### src/rtl/riscv_core_me_stage.sv
// Memory stage: holds the ME pipeline registers, runs the data-memory request/response
// handshake, resolves branches and presents the writeback payload.
module riscv_core_me_stage (
  input  logic        CLK,
  input  logic        RST,
  input  logic [31:0] r_me_pc_D,
  input  logic [31:0] r_me_alu_D,
  input  logic [31:0] r_me_bradd_D,
  input  logic [31:0] r_me_wtdat_D,
  input  logic [4:0]  r_me_rd_D,
  input  logic [3:0]  r_me_memop_D,
  input  logic [2:0]  r_me_branchop_D,
  input  logic [1:0]  r_me_rfwt_sel_D,
  input  logic        r_me_regwrite_D,
  input  logic        r_me_zero_D,
  input  logic        r_me_pc_WE,
  input  logic        r_me_alu_WE,
  input  logic        r_me_bradd_WE,
  input  logic        r_me_wtdat_WE,
  input  logic        r_me_rd_WE,
  input  logic        r_me_memop_WE,
  input  logic        r_me_branchop_WE,
  input  logic        r_me_rfwt_sel_WE,
  input  logic        r_me_regwrite_WE,
  input  logic        r_me_zero_WE,
  output logic        me_stall_o,
  output logic        dm_req_valid_o,
  output logic        dm_req_we_o,
  output logic [31:0] dm_req_addr_o,
  output logic [3:0]  dm_req_be_o,
  output logic [31:0] dm_req_wdata_o,
  input  logic        dm_req_ready_i,
  input  logic        dm_rsp_valid_i,
  input  logic [31:0] dm_rsp_rdata_i,
  output logic        br_taken_o,
  output logic [31:0] br_target_o,
  output logic        misaligned_o,
  output logic [4:0]  r_wb_rd_D,
  output logic [31:0] r_wb_data_D,
  output logic        r_wb_regwrite_D,
  output logic        r_wb_WE
);

  localparam logic [3:0] MOP_LB  = 4'd1;
  localparam logic [3:0] MOP_LH  = 4'd2;
  localparam logic [3:0] MOP_LW  = 4'd3;
  localparam logic [3:0] MOP_LBU = 4'd4;
  localparam logic [3:0] MOP_LHU = 4'd5;
  localparam logic [3:0] MOP_SB  = 4'd8;
  localparam logic [3:0] MOP_SH  = 4'd9;
  localparam logic [3:0] MOP_SW  = 4'd10;

  typedef enum logic {S_IDLE = 1'b0, S_WAIT = 1'b1} state_t;

  state_t      state_q;
  logic [31:0] pc_q, alu_q, bradd_q, wtdat_q;
  logic [4:0]  rd_q;
  logic [3:0]  memop_q;
  logic [2:0]  branchop_q;
  logic [1:0]  rfwt_sel_q;
  logic        regwrite_q, zero_q, valid_q;

  function automatic logic [31:0] load_extract(input logic [3:0] op, input logic [1:0] lane,
                                               input logic [31:0] rdata);
    logic signed [7:0]  b;
    logic signed [15:0] h;
    logic [31:0]        res;
    b = rdata[{lane, 3'b000} +: 8];
    h = lane[1] ? rdata[31:16] : rdata[15:0];
    case (op)
      MOP_LB:  res = 32'(b);
      MOP_LH:  res = 32'(h);
      MOP_LBU: res = {24'b0, b};
      MOP_LHU: res = {16'b0, h};
      default: res = rdata;
    endcase
    return res;
  endfunction

  function automatic logic [3:0] store_be(input logic [3:0] op, input logic [1:0] lane);
    logic [3:0] res;
    case (op)
      MOP_SB:  res = 4'b0001 << lane;
      MOP_SH:  res = lane[1] ? 4'b1100 : 4'b0011;
      default: res = 4'b1111;
    endcase
    return res;
  endfunction

  function automatic logic [31:0] store_wdata(input logic [3:0] op, input logic [31:0] wt);
    logic [31:0] res;
    case (op)
      MOP_SB:  res = {4{wt[7:0]}};
      MOP_SH:  res = {2{wt[15:0]}};
      default: res = wt;
    endcase
    return res;
  endfunction

  function automatic logic branch_cond(input logic [2:0] bop, input logic zero, input logic alu0);
    logic res;
    case (bop)
      3'd1:    res = zero;
      3'd2:    res = ~zero;
      3'd3:    res = alu0;
      3'd4:    res = ~alu0;
      3'd5:    res = 1'b1;
      default: res = 1'b0;
    endcase
    return res;
  endfunction

  logic        is_load, is_store, is_mem, misal, aligned_mem;
  logic        retire, stall, req_valid, live, wb_fire, taken;
  logic [1:0]  lane;
  logic [31:0] wb_data;
  logic        unused_we_ok;

  // Only the pc enable carries meaning; EX drives all enables identically.
  assign unused_we_ok = &{r_me_alu_WE, r_me_bradd_WE, r_me_wtdat_WE, r_me_rd_WE, r_me_memop_WE,
                          r_me_branchop_WE, r_me_rfwt_sel_WE, r_me_regwrite_WE, r_me_zero_WE};

  assign lane     = alu_q[1:0];
  assign is_load  = (memop_q == MOP_LB) || (memop_q == MOP_LH) || (memop_q == MOP_LW) ||
                    (memop_q == MOP_LBU) || (memop_q == MOP_LHU);
  assign is_store = (memop_q == MOP_SB) || (memop_q == MOP_SH) || (memop_q == MOP_SW);
  assign is_mem   = is_load | is_store;
  assign misal    = (((memop_q == MOP_LH) || (memop_q == MOP_LHU) || (memop_q == MOP_SH)) && alu_q[0]) ||
                    (((memop_q == MOP_LW) || (memop_q == MOP_SW)) && (alu_q[1:0] != 2'b00));
  assign aligned_mem = is_mem & ~misal;

  always_comb begin
    retire = 1'b0;
    if (valid_q) begin
      if (!aligned_mem)            retire = 1'b1;
      else if (state_q == S_IDLE)  retire = is_store & dm_req_ready_i;
      else                         retire = dm_rsp_valid_i;
    end
  end

  assign stall     = valid_q & aligned_mem & ~retire;
  assign req_valid = valid_q & aligned_mem & (state_q == S_IDLE);

  always_comb begin
    case (rfwt_sel_q)
      2'd1:    wb_data = load_extract(memop_q, lane, dm_rsp_rdata_i);
      2'd2:    wb_data = pc_q + 32'd4;
      default: wb_data = alu_q;
    endcase
  end

  // Outputs are forced to zero while reset is asserted.
  assign live    = ~RST;
  assign wb_fire = live & retire;
  assign taken   = wb_fire & branch_cond(branchop_q, zero_q, alu_q[0]);

  assign me_stall_o      = live & stall;
  assign dm_req_valid_o  = live & req_valid;
  assign dm_req_we_o     = live & req_valid & is_store;
  assign dm_req_addr_o   = (live & req_valid) ? alu_q : 32'd0;
  assign dm_req_be_o     = (live & req_valid) ? (is_store ? store_be(memop_q, lane) : 4'b1111) : 4'b0000;
  assign dm_req_wdata_o  = (live & req_valid & is_store) ? store_wdata(memop_q, wtdat_q) : 32'd0;
  assign br_taken_o      = taken;
  assign br_target_o     = taken ? bradd_q : 32'd0;
  assign misaligned_o    = live & valid_q & is_mem & misal;
  assign r_wb_WE         = wb_fire;
  assign r_wb_rd_D       = live ? rd_q : 5'd0;
  assign r_wb_regwrite_D = live & regwrite_q & ~(is_mem & misal);
  assign r_wb_data_D     = live ? wb_data : 32'd0;

  always_ff @(posedge CLK) begin
    if (RST) begin
      state_q    <= S_IDLE;
      valid_q    <= 1'b0;
      pc_q       <= '0;
      alu_q      <= '0;
      bradd_q    <= '0;
      wtdat_q    <= '0;
      rd_q       <= '0;
      memop_q    <= '0;
      branchop_q <= '0;
      rfwt_sel_q <= '0;
      regwrite_q <= 1'b0;
      zero_q     <= 1'b0;
    end else begin
      if (!stall) begin
        valid_q    <= r_me_pc_WE;
        pc_q       <= r_me_pc_D;
        alu_q      <= r_me_alu_D;
        bradd_q    <= r_me_bradd_D;
        wtdat_q    <= r_me_wtdat_D;
        rd_q       <= r_me_rd_D;
        memop_q    <= r_me_memop_D;
        branchop_q <= r_me_branchop_D;
        rfwt_sel_q <= r_me_rfwt_sel_D;
        regwrite_q <= r_me_regwrite_D;
        zero_q     <= r_me_zero_D;
      end
      case (state_q)
        S_IDLE:  if (req_valid && is_load && dm_req_ready_i) state_q <= S_WAIT;
        S_WAIT:  if (dm_rsp_valid_i) state_q <= S_IDLE;
        default: state_q <= S_IDLE;
      endcase
    end
  end

endmodule

### config.mk
export PLATFORM = ihp-sg13g2
export DESIGN_NAME = riscv_core_me_stage
export DESIGN_NICKNAME = d
export VERILOG_FILES = /design/src/rtl/riscv_core_me_stage.sv
export SDC_FILE = /design/constraint.sdc
export NUM_CORES = 1
export LEC_CHECK = 0
export ABC_CLOCK_PERIOD_IN_PS = 1800
export BUFFER_PORTS_ARGS = -buffer_cell sg13g2_buf_2
export CAP_MARGIN = 40
export CORE_ASPECT_RATIO = 0.7
export CORE_MARGIN = 20
export CORE_UTILIZATION = 53
export DETAILED_ROUTE_END_ITERATION = 6
export PLACE_DENSITY = 0.81
export SLEW_MARGIN = 20
export SYNTH_ARGS = -nofsm -noshare
export SYNTH_HDL_FRONTEND = slang
export SYNTH_SLANG_ARGS = --single-unit
export TNS_END_PERCENT = 100
### constraint.sdc
create_clock -name CLK -period 1.8 [get_ports CLK]
set_input_delay 0.27 -clock CLK [delete_from_list [all_inputs] [get_ports CLK]]
set_output_delay 0.27 -clock CLK [all_outputs]
set_load 0.02 [all_outputs]
# [Word-level counts from Yosys, hierarchy flattened]
# Index checks and enable logic that the tools add are counted.
# W data, S select, Z words.
[totals] wordCells=89 output_inout_bits=144 input_bits=190 ff_bits=146
[classes] shifts=2 bitwise=24 n_mux=20 reduce_logical=15 eq_ne=15 addsub=1
[ops] cell="$mux W32" n=4
[ops] cell="$pmux W32 S2" n=2
[ops] cell="$pmux W32 S4" n=1
[ops] cell="$add A32 B3 Y32 const B" n=1
[ops] cell="$shiftx A32 B6 Y8" n=1
[ops] cell="$and A1 B1 Y1" n=16
[ops] cell="$mux W16" n=1
[ops] cell="$eq A4 B4 Y1 const B" n=3
[ops] cell="$mux W4" n=3
[ops] cell="$logic_or A1 B1 Y1" n=10
[ops] cell="$eq A4 B2 Y1 const B" n=2
[ops] cell="$eq A4 B3 Y1 const B" n=2
[ops] cell="$pmux W4 S2" n=1
[ops] cell="$not A1 Y1" n=7
[ops] cell="$eq A3 B2 Y1 const B" n=2
[ops] cell="$eq A3 B3 Y1 const B" n=2
[ops] cell="$mux W1" n=5
[ops] cell="$mux W5" n=1
[ops] cell="$pmux W1 S5" n=1
[ops] cell="$eq A4 B1 Y1 const B" n=1
[ops] cell="$logic_and A1 B1 Y1" n=4
[ops] cell="$shl A1 B2 Y4 const A" n=1
[ops] cell="$eq A3 B1 Y1 const B" n=1
[ops] cell="$eq A2 B1 Y1 const B" n=1
[ops] cell="4 further kinds" n=4

# [Depth between registers and ports, before layout]
# Gate-level depths: netlist of the first run.
[depth] word_depth=13 mapped_depth=10 mapped_depth_nobuf=7

# [Worst setup path after synthesis of the first run]
# No wires, ideal clock.
[synth_timing] path_type="reg-to-output" from="register memop_q[3]" to="output br_target_o[0]" arrival_time_ps=1312 stages_incl_launch_ff=9 t_required_ps=1530 path_buffers=2 slack_ps=218 cell_sequence="dfrbpq_1 -> buf_16 -> a21o_1 -> a221oi_1 -> a21o_2 -> and2_2 -> nor4_2 -> buf_8 -> and2_1"
[synth_via] elab_chain_cells=12 elab_cells_between_ends=30 classes_between="eq/ne (8); mux (4); bitwise (6); reduce/logical (12)"
[synth_rtl] item="from (decl)" line_no="58" source="logic [3:0] memop_q;"
[synth_rtl] item="from (signal assigned)" line_no="193" source="memop_q <= r_me_memop_D;"
[synth_rtl] item="$eq A4 B1 Y1, or another cell as far along" line_no="124" source="assign is_load = (memop_q == MOP_LB) || (memop_q == MOP_LH) || (memop_q == MOP_LW) ||"
[synth_rtl] item="$logic_or A1 B1 Y1, on equally long branches (2 in series)" line_no="124, 128"
[synth_rtl] item="$logic_or A1 B1 Y1 or $logic_and A1 B1 Y1 (tied branches)" line_no="124, 128"
[synth_rtl] item="$logic_or A1 B1 Y1, on equally long branches" line_no="125, 128"
[synth_rtl] item="$or A1 B1 Y1 or $not A1 Y1 (tied branches)" line_no="127, 130"
[synth_rtl] item="$and A1 B1 Y1" line_no="130" source="assign aligned_mem = is_mem & ~misal;"
[synth_rtl] item="$mux W1 (*)" line_no="135" source="if (!aligned_mem) retire = 1'b1;"
[synth_rtl] item="$mux W1 (*)" line_no="134" source="if (valid_q) begin"
[synth_rtl] item="$and A1 B1 Y1 (*)" line_no="154" source="assign wb_fire = live & retire;"
[synth_rtl] item="$and A1 B1 Y1 (*)" line_no="155" source="assign taken = wb_fire & branch_cond(branchop_q, zero_q, alu_q[0]);"
[synth_rtl] item="net br_taken_o" line_no="35" source="output logic br_taken_o,"
[synth_rtl] item="$mux W32 (*)" line_no="164" source="assign br_target_o = taken ? bradd_q : 32'd0;"
[synth_rtl] item="to (decl)" line_no="36" source="output logic [31:0] br_target_o,"
# Mark *: on every way through the listed nets, which the timed path passes. The rest lies on a longest branch.

# [Worst setup path after layout of the first run]
[layout_timing] from="register pc_q[2]" to="output r_wb_data_D[30]"
[layout_via] elab_chain_cells=3
[layout_rtl] item="from (decl)" line_no="56" source="logic [31:0] pc_q, alu_q, bradd_q, wtdat_q;"
[layout_rtl] item="from (signal assigned)" line_no="188" source="pc_q <= r_me_pc_D;"
[layout_rtl] item="$add A32 B3 Y32" line_no="147" source="2'd2: wb_data = pc_q + 32'd4;"
[layout_rtl] item="$pmux W32 S2" line_no="145" source="case (rfwt_sel_q)"
[layout_rtl] item="$mux W32" line_no="169" source="assign r_wb_data_D = live ? wb_data : 32'd0;"
[layout_rtl] item="to (decl)" line_no="39" source="output logic [31:0] r_wb_data_D,"
# No other way between the ends.

==> run metrics, run 1 <==
Slew headroom 0.849; die area 49000 um^2; count of pins over their slew limit 0; Routed WL 59.0 mm; max-capacitance violation count 0; number of global-route vias before repair 11200; routability-driven placement congestion ratio 0.603; DRT antenna net count 0; Netlist Area Pre-Place ~17000 um^2; post-synthesis sequential area ratio 0.413; Synth cell types 38; Placed Cells 1854; crit path cell chain nand4_1, buf_2, nor3_2, buf_8, nand4_1, buf_1, xnor2_1, nand2_1, a21oi_2, buf_8; design area between 20000 and 30000 um^2; H-tree Lvls 5; Final Hold Viols 0; dominant cell type by area after synthesis dfrbpq_1; failing checks fanout limit, setup timing; CTS tree built; deepest clock path buffer count 3; clock sink total 146; Rows 39; Setup crit start kind flop; Diodes inserted 0; Clock Latency Late Sink 0.37 ns; Final nets 2148; Placed Instance Area 21900 um^2; area grow syn2layout 50.2%; CP max FO 7; Vias/cell 5.97; largest net degree at the start of global routing 17; hold slack final 0.0727 ns; Worst Hold Class input pin to flop; xor and xnor area share after synthesis 0.0251; post-DR wirelength/cell 29.9 um; gr ovfl total 0; post-synthesis register bit count about 150; unrepaired setup endpoints after global routing true; first-pass GRT wire length approximately 81 mm; worst slew pin tran 0.378 ns; drt pass-1 iters 5; Die Ht ~190 um; Non-Filler Instances 1970; cells after synthesis between 1000 and 1500; Compound-Gate Fraction of Synth Area 0.181; reg-to-reg slack, setup 0.12 ns; Core Util, Final 0.819; top cells by area, synth dfrbpq_1 41%, nand2_1 15%, a21oi_1 12%; share of layout cells above drive strength 1 0.288; count leader, synth nand2_1; DR vias 11800; pins over their fanout limit 1; Worst setup EP type output port; Synth top cells by count 364 x nand2_1, 236 x a21oi_1, 146 x dfrbpq_1; Clock Pin Slew Worst Setup and Hold Paths about 0.030 ns; crit path kind flop to output port; largest family of logic cells by synthesized area simple AND/OR/NAND/NOR gates; Final Skew 0.00754 ns; CP peak stage delay 0.19 ns; Final period util 1.17; Tmin final 2.10 ns; core area 31800 um^2; Die X 256 um; # setup viols final 134; DRC viols 0; fillers about 1200; gr usage total 0.146; worst path required time 1.53 ns; initial antenna violation count 0; maximum vdd drop roughly 15 mV; Critical-path top delay cell dfrbpq_2; Port Buf Inserts 324; Worst Hold Launch dm_rsp_valid_i; warnings from Yosys 1; 1st-iter DRT viols 1066; I/O pins 334; Pwr Density 398 nW/um^2; Crit. Startpoint pc_q[2]; Mean Syn Cell Area between 10 and 15 um^2; top cell type's share of synthesized area 0.413; Reg-to-Reg Start memop_q[0]; PnR worst setup slack -0.297 ns; Tapcells 0; total CTS buffers 49; mux contribution to synthesized area 0.0105; Worst EP arrival 1.83 ns; LEAKAGE 615 nW; initial core utilization 0.545; simple-gate area share of the yosys netlist 0.300; hold_buf cts 0; Tot Pwr 10.3 mW; fmax 477 MHz; Root Buffer buf_8; prevailing post-synth register cell dfrbpq_1; outcome complete, but fails checks; DPL Wire Length 42.9 mm
==> final timing paths <==
kind,end,depth (start not counted)
max,r_wb_data_D[30],10
min,state_q,2
max reg2reg,bradd_q[28],10
min reg2reg,rd_q[0],2
==> cell families after synthesis <==
kind of cell              Yosys count
and+or+nand+nor                   636
buffers and inverters             141
DFF                               146
other                               1
AOI/OAI and AO/OA                 331
muxes                              10
xor gates and xnor gates           30
==> flip-flops by register name, summed over array words and instances (netlist names) <==
signal and count:
branchop_q 3, rd_q 5, zero_q 1, valid_q 1, rfwt_sel_q 2, memop_q 4
alu_q 32, bradd_q 32, regwrite_q 1, state_q 1, pc_q 32, wtdat_q 32
==> cells in the final DEF, fill, tap and decap left out, drive strengths merged <==
cell type / synthesis / final
a21o: 7 / 7
dfrbpq: 146 / 146
or2: 7 / 7
inv: 26 / 40
nor3: 12 / 12
tiehi: 1 / 146
nand2b: 16 / 16
nor4: 2 / 2
nor2: 56 / 56
or4: 1 / 1
nand2: 364 / 364
xor2: 9 / 9
or3: 1 / 1
nand3b: 9 / 9
mux2: 10 / 10
a221oi: 17 / 17
xnor2: 21 / 21
nor2b: 18 / 18
a22oi: 11 / 11
buf: 115 / 631
and3: 12 / 12
and2: 84 / 84
o21ai: 60 / 60
a21oi: 236 / 236
nand4: 24 / 24
and4: 3 / 3
nand3: 27 / 27
==> power breakdown <==
part	switching [mW]	internal, mW
Clock	1.26	2.66
Sequential	0.154	4.68
Combinational	0.910	0.691
==> what timing repair did <==
| item | 4_1_cts | 5_1_grt |
|---|---|---|
| pin swaps | 70 | 49 |
| setup endpoints to repair | 138 | 140 |
| endpoints found under the hold margin | 0 | 0 |
| resized for setup | 175 | 106 |
| setup buffers | 46 | 18 |
==> routing by layer <==
metal | wire (um) | GRT usage | vias to the layer above
Metal5 | 521 | 0.00296 | -
Metal4 | 4920 | 0.00576 | 40
Metal3 | 25500 | 0.237 | 785
Metal2 | 28000 | 0.350 | 5301
Metal1 | - | - | 5630
==> stage by stage <==
| step | setup TNS [ns] | setup slack, ns |
|---|---|---|
| 3_5_place_dp | -0.0333 | -0.0137 |
| 2_1_floorplan | 0 | 0.218 |
| 5_1_grt | -35.51 | -0.376 |
| 3_3_place_gp | 0 | 0.0679 |
| 4_1_cts | -14.23 | -0.284 |
| 6_report | -21.44 | -0.297 |
==> cell type report <==
class,instances,area [um^2],area share
sequential,146,7160,0.275
clock inverter,14,76.2,0.00293
multi-input combinational,1007,9340,0.359
timing repair buffer,582,6730,0.258
tie,146,1060,0.0407
clock buffer,49,1500,0.0578
inverter,26,163,0.00627
==> critical path: cells and delay by family, from the launching register on <==
family | cells | cell delay, ns
AND/OR/NAND/NOR | 4 | 0.52
flip-flops | 1 | 0.19
XOR/XNOR | 1 | 0.18
AO/OA/AOI/OAI | 1 | 0.11
buffers and inverters | 4 | 0.47
Note: power is estimated with default switching activity, not from simulation.
==> run 2: changes to the inputs <==
Settings changed: CAP_MARGIN 40 to unset, CELL_PAD_IN_SITES_DETAIL_PLACEMENT set to 0, CELL_PAD_IN_SITES_GLOBAL_PLACEMENT set to 2, CORE_UTILIZATION 53 to 32, PLACE_DENSITY 0.81 to 0.82.
==> run 2 against run 1 <==
The flow still finishes with violations (fanout limit, setup timing). Wire length grew 2.6%. Final cell count up 1.6%. Clock-buffer cell count unchanged. Worst hold slack gained 0.063 ns. First-iteration DRC count is 48% lower. Via count fell by 7.2%. Non-clock buffer count increased by 32. Combinational power up 4%.
==> run metrics, run 2 (synthesis gave the netlist of run 1 again) <==
outcome complete, but fails checks; failing checks fanout limit, setup timing; initial antenna violation count 0; hold_buf cts 0; PnR worst setup slack -0.281 ns; first-pass GRT wire length 86.5 mm; Critical-path top delay cell dfrbpq_1; area grow syn2layout 58.7%; # setup viols final 136; CTS tree built; max-capacitance violation count 0; gr ovfl total 0; Worst Hold Class input pin to flop; Placed Instance Area about 22000 um^2; die area 74700 um^2; maximum vdd drop 15.7 mV; deepest clock path buffer count 3; total CTS buffers 49; DPL Wire Length roughly 48 mm; Final period util 1.16; Final Hold Viols 0; most frequent cells in the layout 357 x nand2_1, 300 x buf_2, 202 x a21oi_1; area of the multi-input gates 9320 um^2; Routed WL a little over 60 mm; Worst setup EP type output port; Setup TNS Final -18.44 ns; unrepaired setup endpoints after global routing true; worst slew pin tran 0.396 ns; Clock Pin Slew Worst Setup and Hold Paths 0.02 ns; Final Skew 0.00772 ns; Slew headroom 0.842; fmax between 400 and 500 MHz; Metal2 Routed Length 29.6 mm; most common cell after layout, fill and taps aside nand2_1; worst path required time 1.53 ns; Port Buf Inserts 324; Root Buffer buf_16; fillers between 3000 and 4000; Seq. cell area between 7000 and 8000 um^2; Pwr Density 436 nW/um^2; routability-driven placement congestion ratio 0.585; hold slack final 0.136 ns; count of pins over their slew limit 0; post-DR wirelength/cell 30.2 um; H-tree Lvls 5; Rows 50; Worst EP arrival roughly 1.8 ns; Vias/cell 5.45; core area 52500 um^2; Setup crit start kind flop; Final nets 2180; Die X 318 um; CP max FO 4; Metal3 Wirelength 29.6 mm; CP peak stage delay 0.21 ns; I/O pins 334; 1st-iter DRT viols 551; DRT antenna net count 0; drt pass-1 iters 5; LEAKAGE around 1800 nW; gr usage total 0.103; share of layout cells above drive strength 1 0.297; crit path cell chain nand4_1, buf_4, buf_8, nor3_2, buf_1, nand4_1, xnor2_1, o21ai_1, o21ai_1, buf_2; pins over their fanout limit 1; Place WS -0.0347 ns; DR vias 10900; crit path kind flop to output port; design area around 28000 um^2; DRC viols 0; Clock Latency Late Sink 0.30 ns; number of global-route vias before repair 11400; initial core utilization 0.330; clock sink total 146; Tmin final about 2.1 ns; largest net degree at the start of global routing 17; Diodes inserted 0; Tapcells 0; routed length on Metal4 1.38 mm; Die Ht approximately 230 um
run 2: changes by cell type in the layout (fill, tap and decap cells not counted), sizes merged:
| cell | change |
|---|---|
| buf | +32 |
run 2: worst paths after layout:
check	from	endpoint	slack, ns	depth (start not counted)
hold / removal	dm_rsp_valid_i	state_q	0.14	2
setup reg to reg	memop_q[0]	wtdat_q[9]	0.08	15
setup / recovery	pc_q[3]	r_wb_data_D[17]	-0.28	10
hold reg to reg	rd_q[1]	rd_q[1]	0.29	2
run 2: power by group:
group          total (mW)  switching [mW]  internal (mW)
Sequential           4.83           0.151           4.68
Combinational        1.66           0.912          0.751
Clock                5.49            1.53           3.96
Total                12.0            2.59           9.40
run 2: final cells by class:
type / instances / area share
tie cells: 146 / 0.0385
inverters: 26 / 0.00679
flip-flops and latches: 146 / 0.261
clock inverters: 14 / 0.00277
clock buffers: 49 / 0.0808
repair buffers: 614 / 0.272
multi-input cells: 1007 / 0.339
run 2: per-stage QoR:
step | util | total power [mW] | instances
floorplan | - | 5.57 | 1440
global placement | 0.421 | 6.21 | 1868
detailed placement | 0.421 | 6.23 | 1868
CTS | 0.505 | 11.9 | 1976
global route | 0.524 | 12.4 | 2002
finish | 0.524 | 12.0 | 2002
run 2: worst max-delay path, delay by kind of cell (launching register included):
| kind | cells | cell delay (ns) |
|---|---|---|
| AO/OA/AOI/OAI | 2 | 0.22 |
| XOR/XNOR | 1 | 0.19 |
| buffers and inverters | 4 | 0.45 |
| flip-flops | 1 | 0.21 |
| AND/OR/NAND/NOR | 3 | 0.44 |
run 2: layer usage:
layer | global-route usage | vias up | part of all wire
Metal2 | 0.230 | 4993 | 0.49
Metal1 | - | 5693 | -
Metal4 | 0.000748 | 2 | 0.023
Metal3 | 0.184 | 217 | 0.49
Metal5 | 0 | - | 0.000033
run 2: repair_timing:
item | CTS | global route
pin swaps | 75 | 54
setup endpoints to repair | 137 | 198
setup buffers | 47 | 30
resized for setup | 219 | 101
==> run 3: changes to the inputs <==
Settings changed: PLACE_DENSITY 0.82 to 0.83.
==> run 3 against run 2 <==
The flow still finishes with violations (fanout limit, setup timing). Final area rose by 0.15%. Final cell count grew 0.15%. First-iteration DRC count decreased by 8.9%. Sequential power about the same. Wire length grew 0.47%. Clock skew fell by 0.00053 ns. Power shrank 0.37%. Critical path depth shrank 1. Critical path type unchanged. Register-to-register slack better by 0.03 ns. Worst setup slack improved by 0.096 ns.
==> run metrics, run 3 (synthesis gave the netlist of run 1 again) <==
Tapcells 0; Root Buffer buf_16; count of pins over their slew limit 0; maximum vdd drop 18.4 mV; NetSw 2.56 mW; Worst setup endpoint r_wb_data_D[16]; initial antenna violation count 0; P_int between 9 and 10 mW; # setup viols final 114; gr usage total 0.103; gr ovfl total 0; max-capacitance violation count 0; 1st-iter DRT viols 502; clock sink total ~150; Core Util, Final 0.524; share of layout cells above drive strength 1 0.291; Reg-to-Reg Start memop_q[0]; pins over their fanout limit 1; Worst setup EP type output port; first-pass GRT wire length 86.3 mm; Pwr Density 434 nW/um^2; area of the multi-input gates slightly above 9000 um^2; Rows 50; Placed Instance Area 22200 um^2; hold slack final 0.148 ns; Clock Pin Slew Worst Setup and Hold Paths ~0.020 ns; die area around 75000 um^2; Final Skew 0.00719 ns; deepest clock path buffer count 3; PnR worst setup slack -0.186 ns; design area 27500 um^2; Worst R2R End wtdat_q[17]; post-DR wirelength/cell 30.3 um; DRT antenna net count 0; total CTS buffers 49; fmax 504 MHz; LEAKAGE roughly 1800 nW; failing checks fanout limit, setup timing; CP max FO 4; DR vias about 11000; number of global-route vias before repair 11300; area grow syn2layout 59.0%; Die Ht 235 um; Worst Hold Class input pin to flop; Final nets between 2000 and 2500; DRC viols 0; worst slew pin tran 0.325 ns; Placed Cells about 1900; DPL Wire Length 48.8 mm; sequential share of power 0.404; Tot Pwr 11.9 mW; hold_buf cts 0; Seq. cell area 7170 um^2; Port Buf Inserts 324; drt pass-1 iters 4; reg-to-reg slack, setup 0.11 ns; most common cell after layout, fill and taps aside nand2_1; largest net degree at the start of global routing 17; crit path kind flop to output port; unrepaired setup endpoints after global routing true; routability-driven placement congestion ratio 0.596; I/O pins about 330; Final Hold Viols 0; Slew headroom 0.870; Reg2Reg Depth 12; CTS tree built; Clock Latency Late Sink 0.29 ns; Crit. Startpoint pc_q[2]; worst path required time 1.53 ns; Vias/cell 5.47; initial core utilization 0.330; Comb pwr share 0.138; outcome complete, but fails checks; fillers 3094; core area between 50000 and 60000 um^2; Die X 318 um; Setup crit start kind flop; clock power share 0.458; Worst EP arrival 1.72 ns; Sw Share 0.214; Diodes inserted 0; Non-Filler Instances 2005; most frequent cells in the layout 359 x nand2_1, 288 x buf_2, 205 x a21oi_1; Final period util 1.10; Routed WL 60.8 mm; H-tree Lvls 5; Tmin final 1.99 ns
run 3: cell types whose count changed in the layout (fill, tap and decap cells not counted), moves of 4 or more:
| cell | previous run | this run |
|---|---|---|
| and2_2 | 8 | 12 |
| buf_8 | 103 | 107 |
| buf_4 | 20 | 13 |
| buf_1 | 174 | 191 |
| buf_2 | 300 | 288 |
| and2_1 | 76 | 72 |
run 3: what timing repair did:
| action | 4_1_cts | 5_1_grt |
|---|---|---|
| setup endpoints to repair | 137 | 138 |
| resized for setup | 168 | 138 |
| setup buffers | 51 | 30 |
| gates cloned | 0 | 0 |
| pin swaps | 65 | 59 |
run 3: through the flow:
step | TNS, ns | setup WS, ns
global placement | 0 | 0.0564
global route | -22.86 | -0.298
CTS | -7.43 | -0.184
detailed placement | 0 | 0.0420
finish | -7.72 | -0.186
floorplan | 0 | 0.218
run 3: worst min-delay path by stage:
stage	startpoint	to	depth (start not counted)
after floorplan	rd_q[0]	rd_q[0]	2
after global placement	bradd_q[13]	bradd_q[13]	2
after detailed placement	rd_q[2]	rd_q[2]	2
after CTS	r_me_bradd_D[31]	bradd_q[31]	3
after global routing	r_me_wtdat_D[19]	wtdat_q[19]	3
final	dm_rsp_valid_i	state_q	2
run 3: critical path: stages, from the launching register on:
cell,delay (ns)
dfrbpq_2,0.19
nand4_1,0.10
buf_4,0.12
buf_8,0.08
nor3_2,0.13
nand3_1,0.13
xnor2_1,0.20
a221oi_1,0.18
o21ai_1,0.14
buf_2,0.14
run 3: cell type report:
type,instances,area share
multi-input cells,1007,0.338
repair buffers,617,0.273
flip-flops and latches,146,0.260
clock buffers,49,0.0807
tie cells,146,0.0385
inverters,26,0.00639
clock inverters,14,0.00277
run 3: power by group through the flow:
stage | sequential, mW | combinational, mW | clock (mW)
6_report | 4.83 | 1.65 | 5.47
5_1_grt | 4.85 | 1.80 | 5.68
4_1_cts | 4.83 | 1.54 | 5.52
3_5_place_dp | 4.85 | 1.38 | 0
3_3_place_gp | 4.85 | 1.37 | 0
2_1_floorplan | 4.78 | 0.789 | 0
run 3: metal layers:
metal	GRT usage	wire length (um)	up-vias
Metal5	0.00136	293	-
Metal4	0.00253	2040	13
Metal3	0.185	29300	299
Metal2	0.225	29200	4949
Metal1	-	-	5702
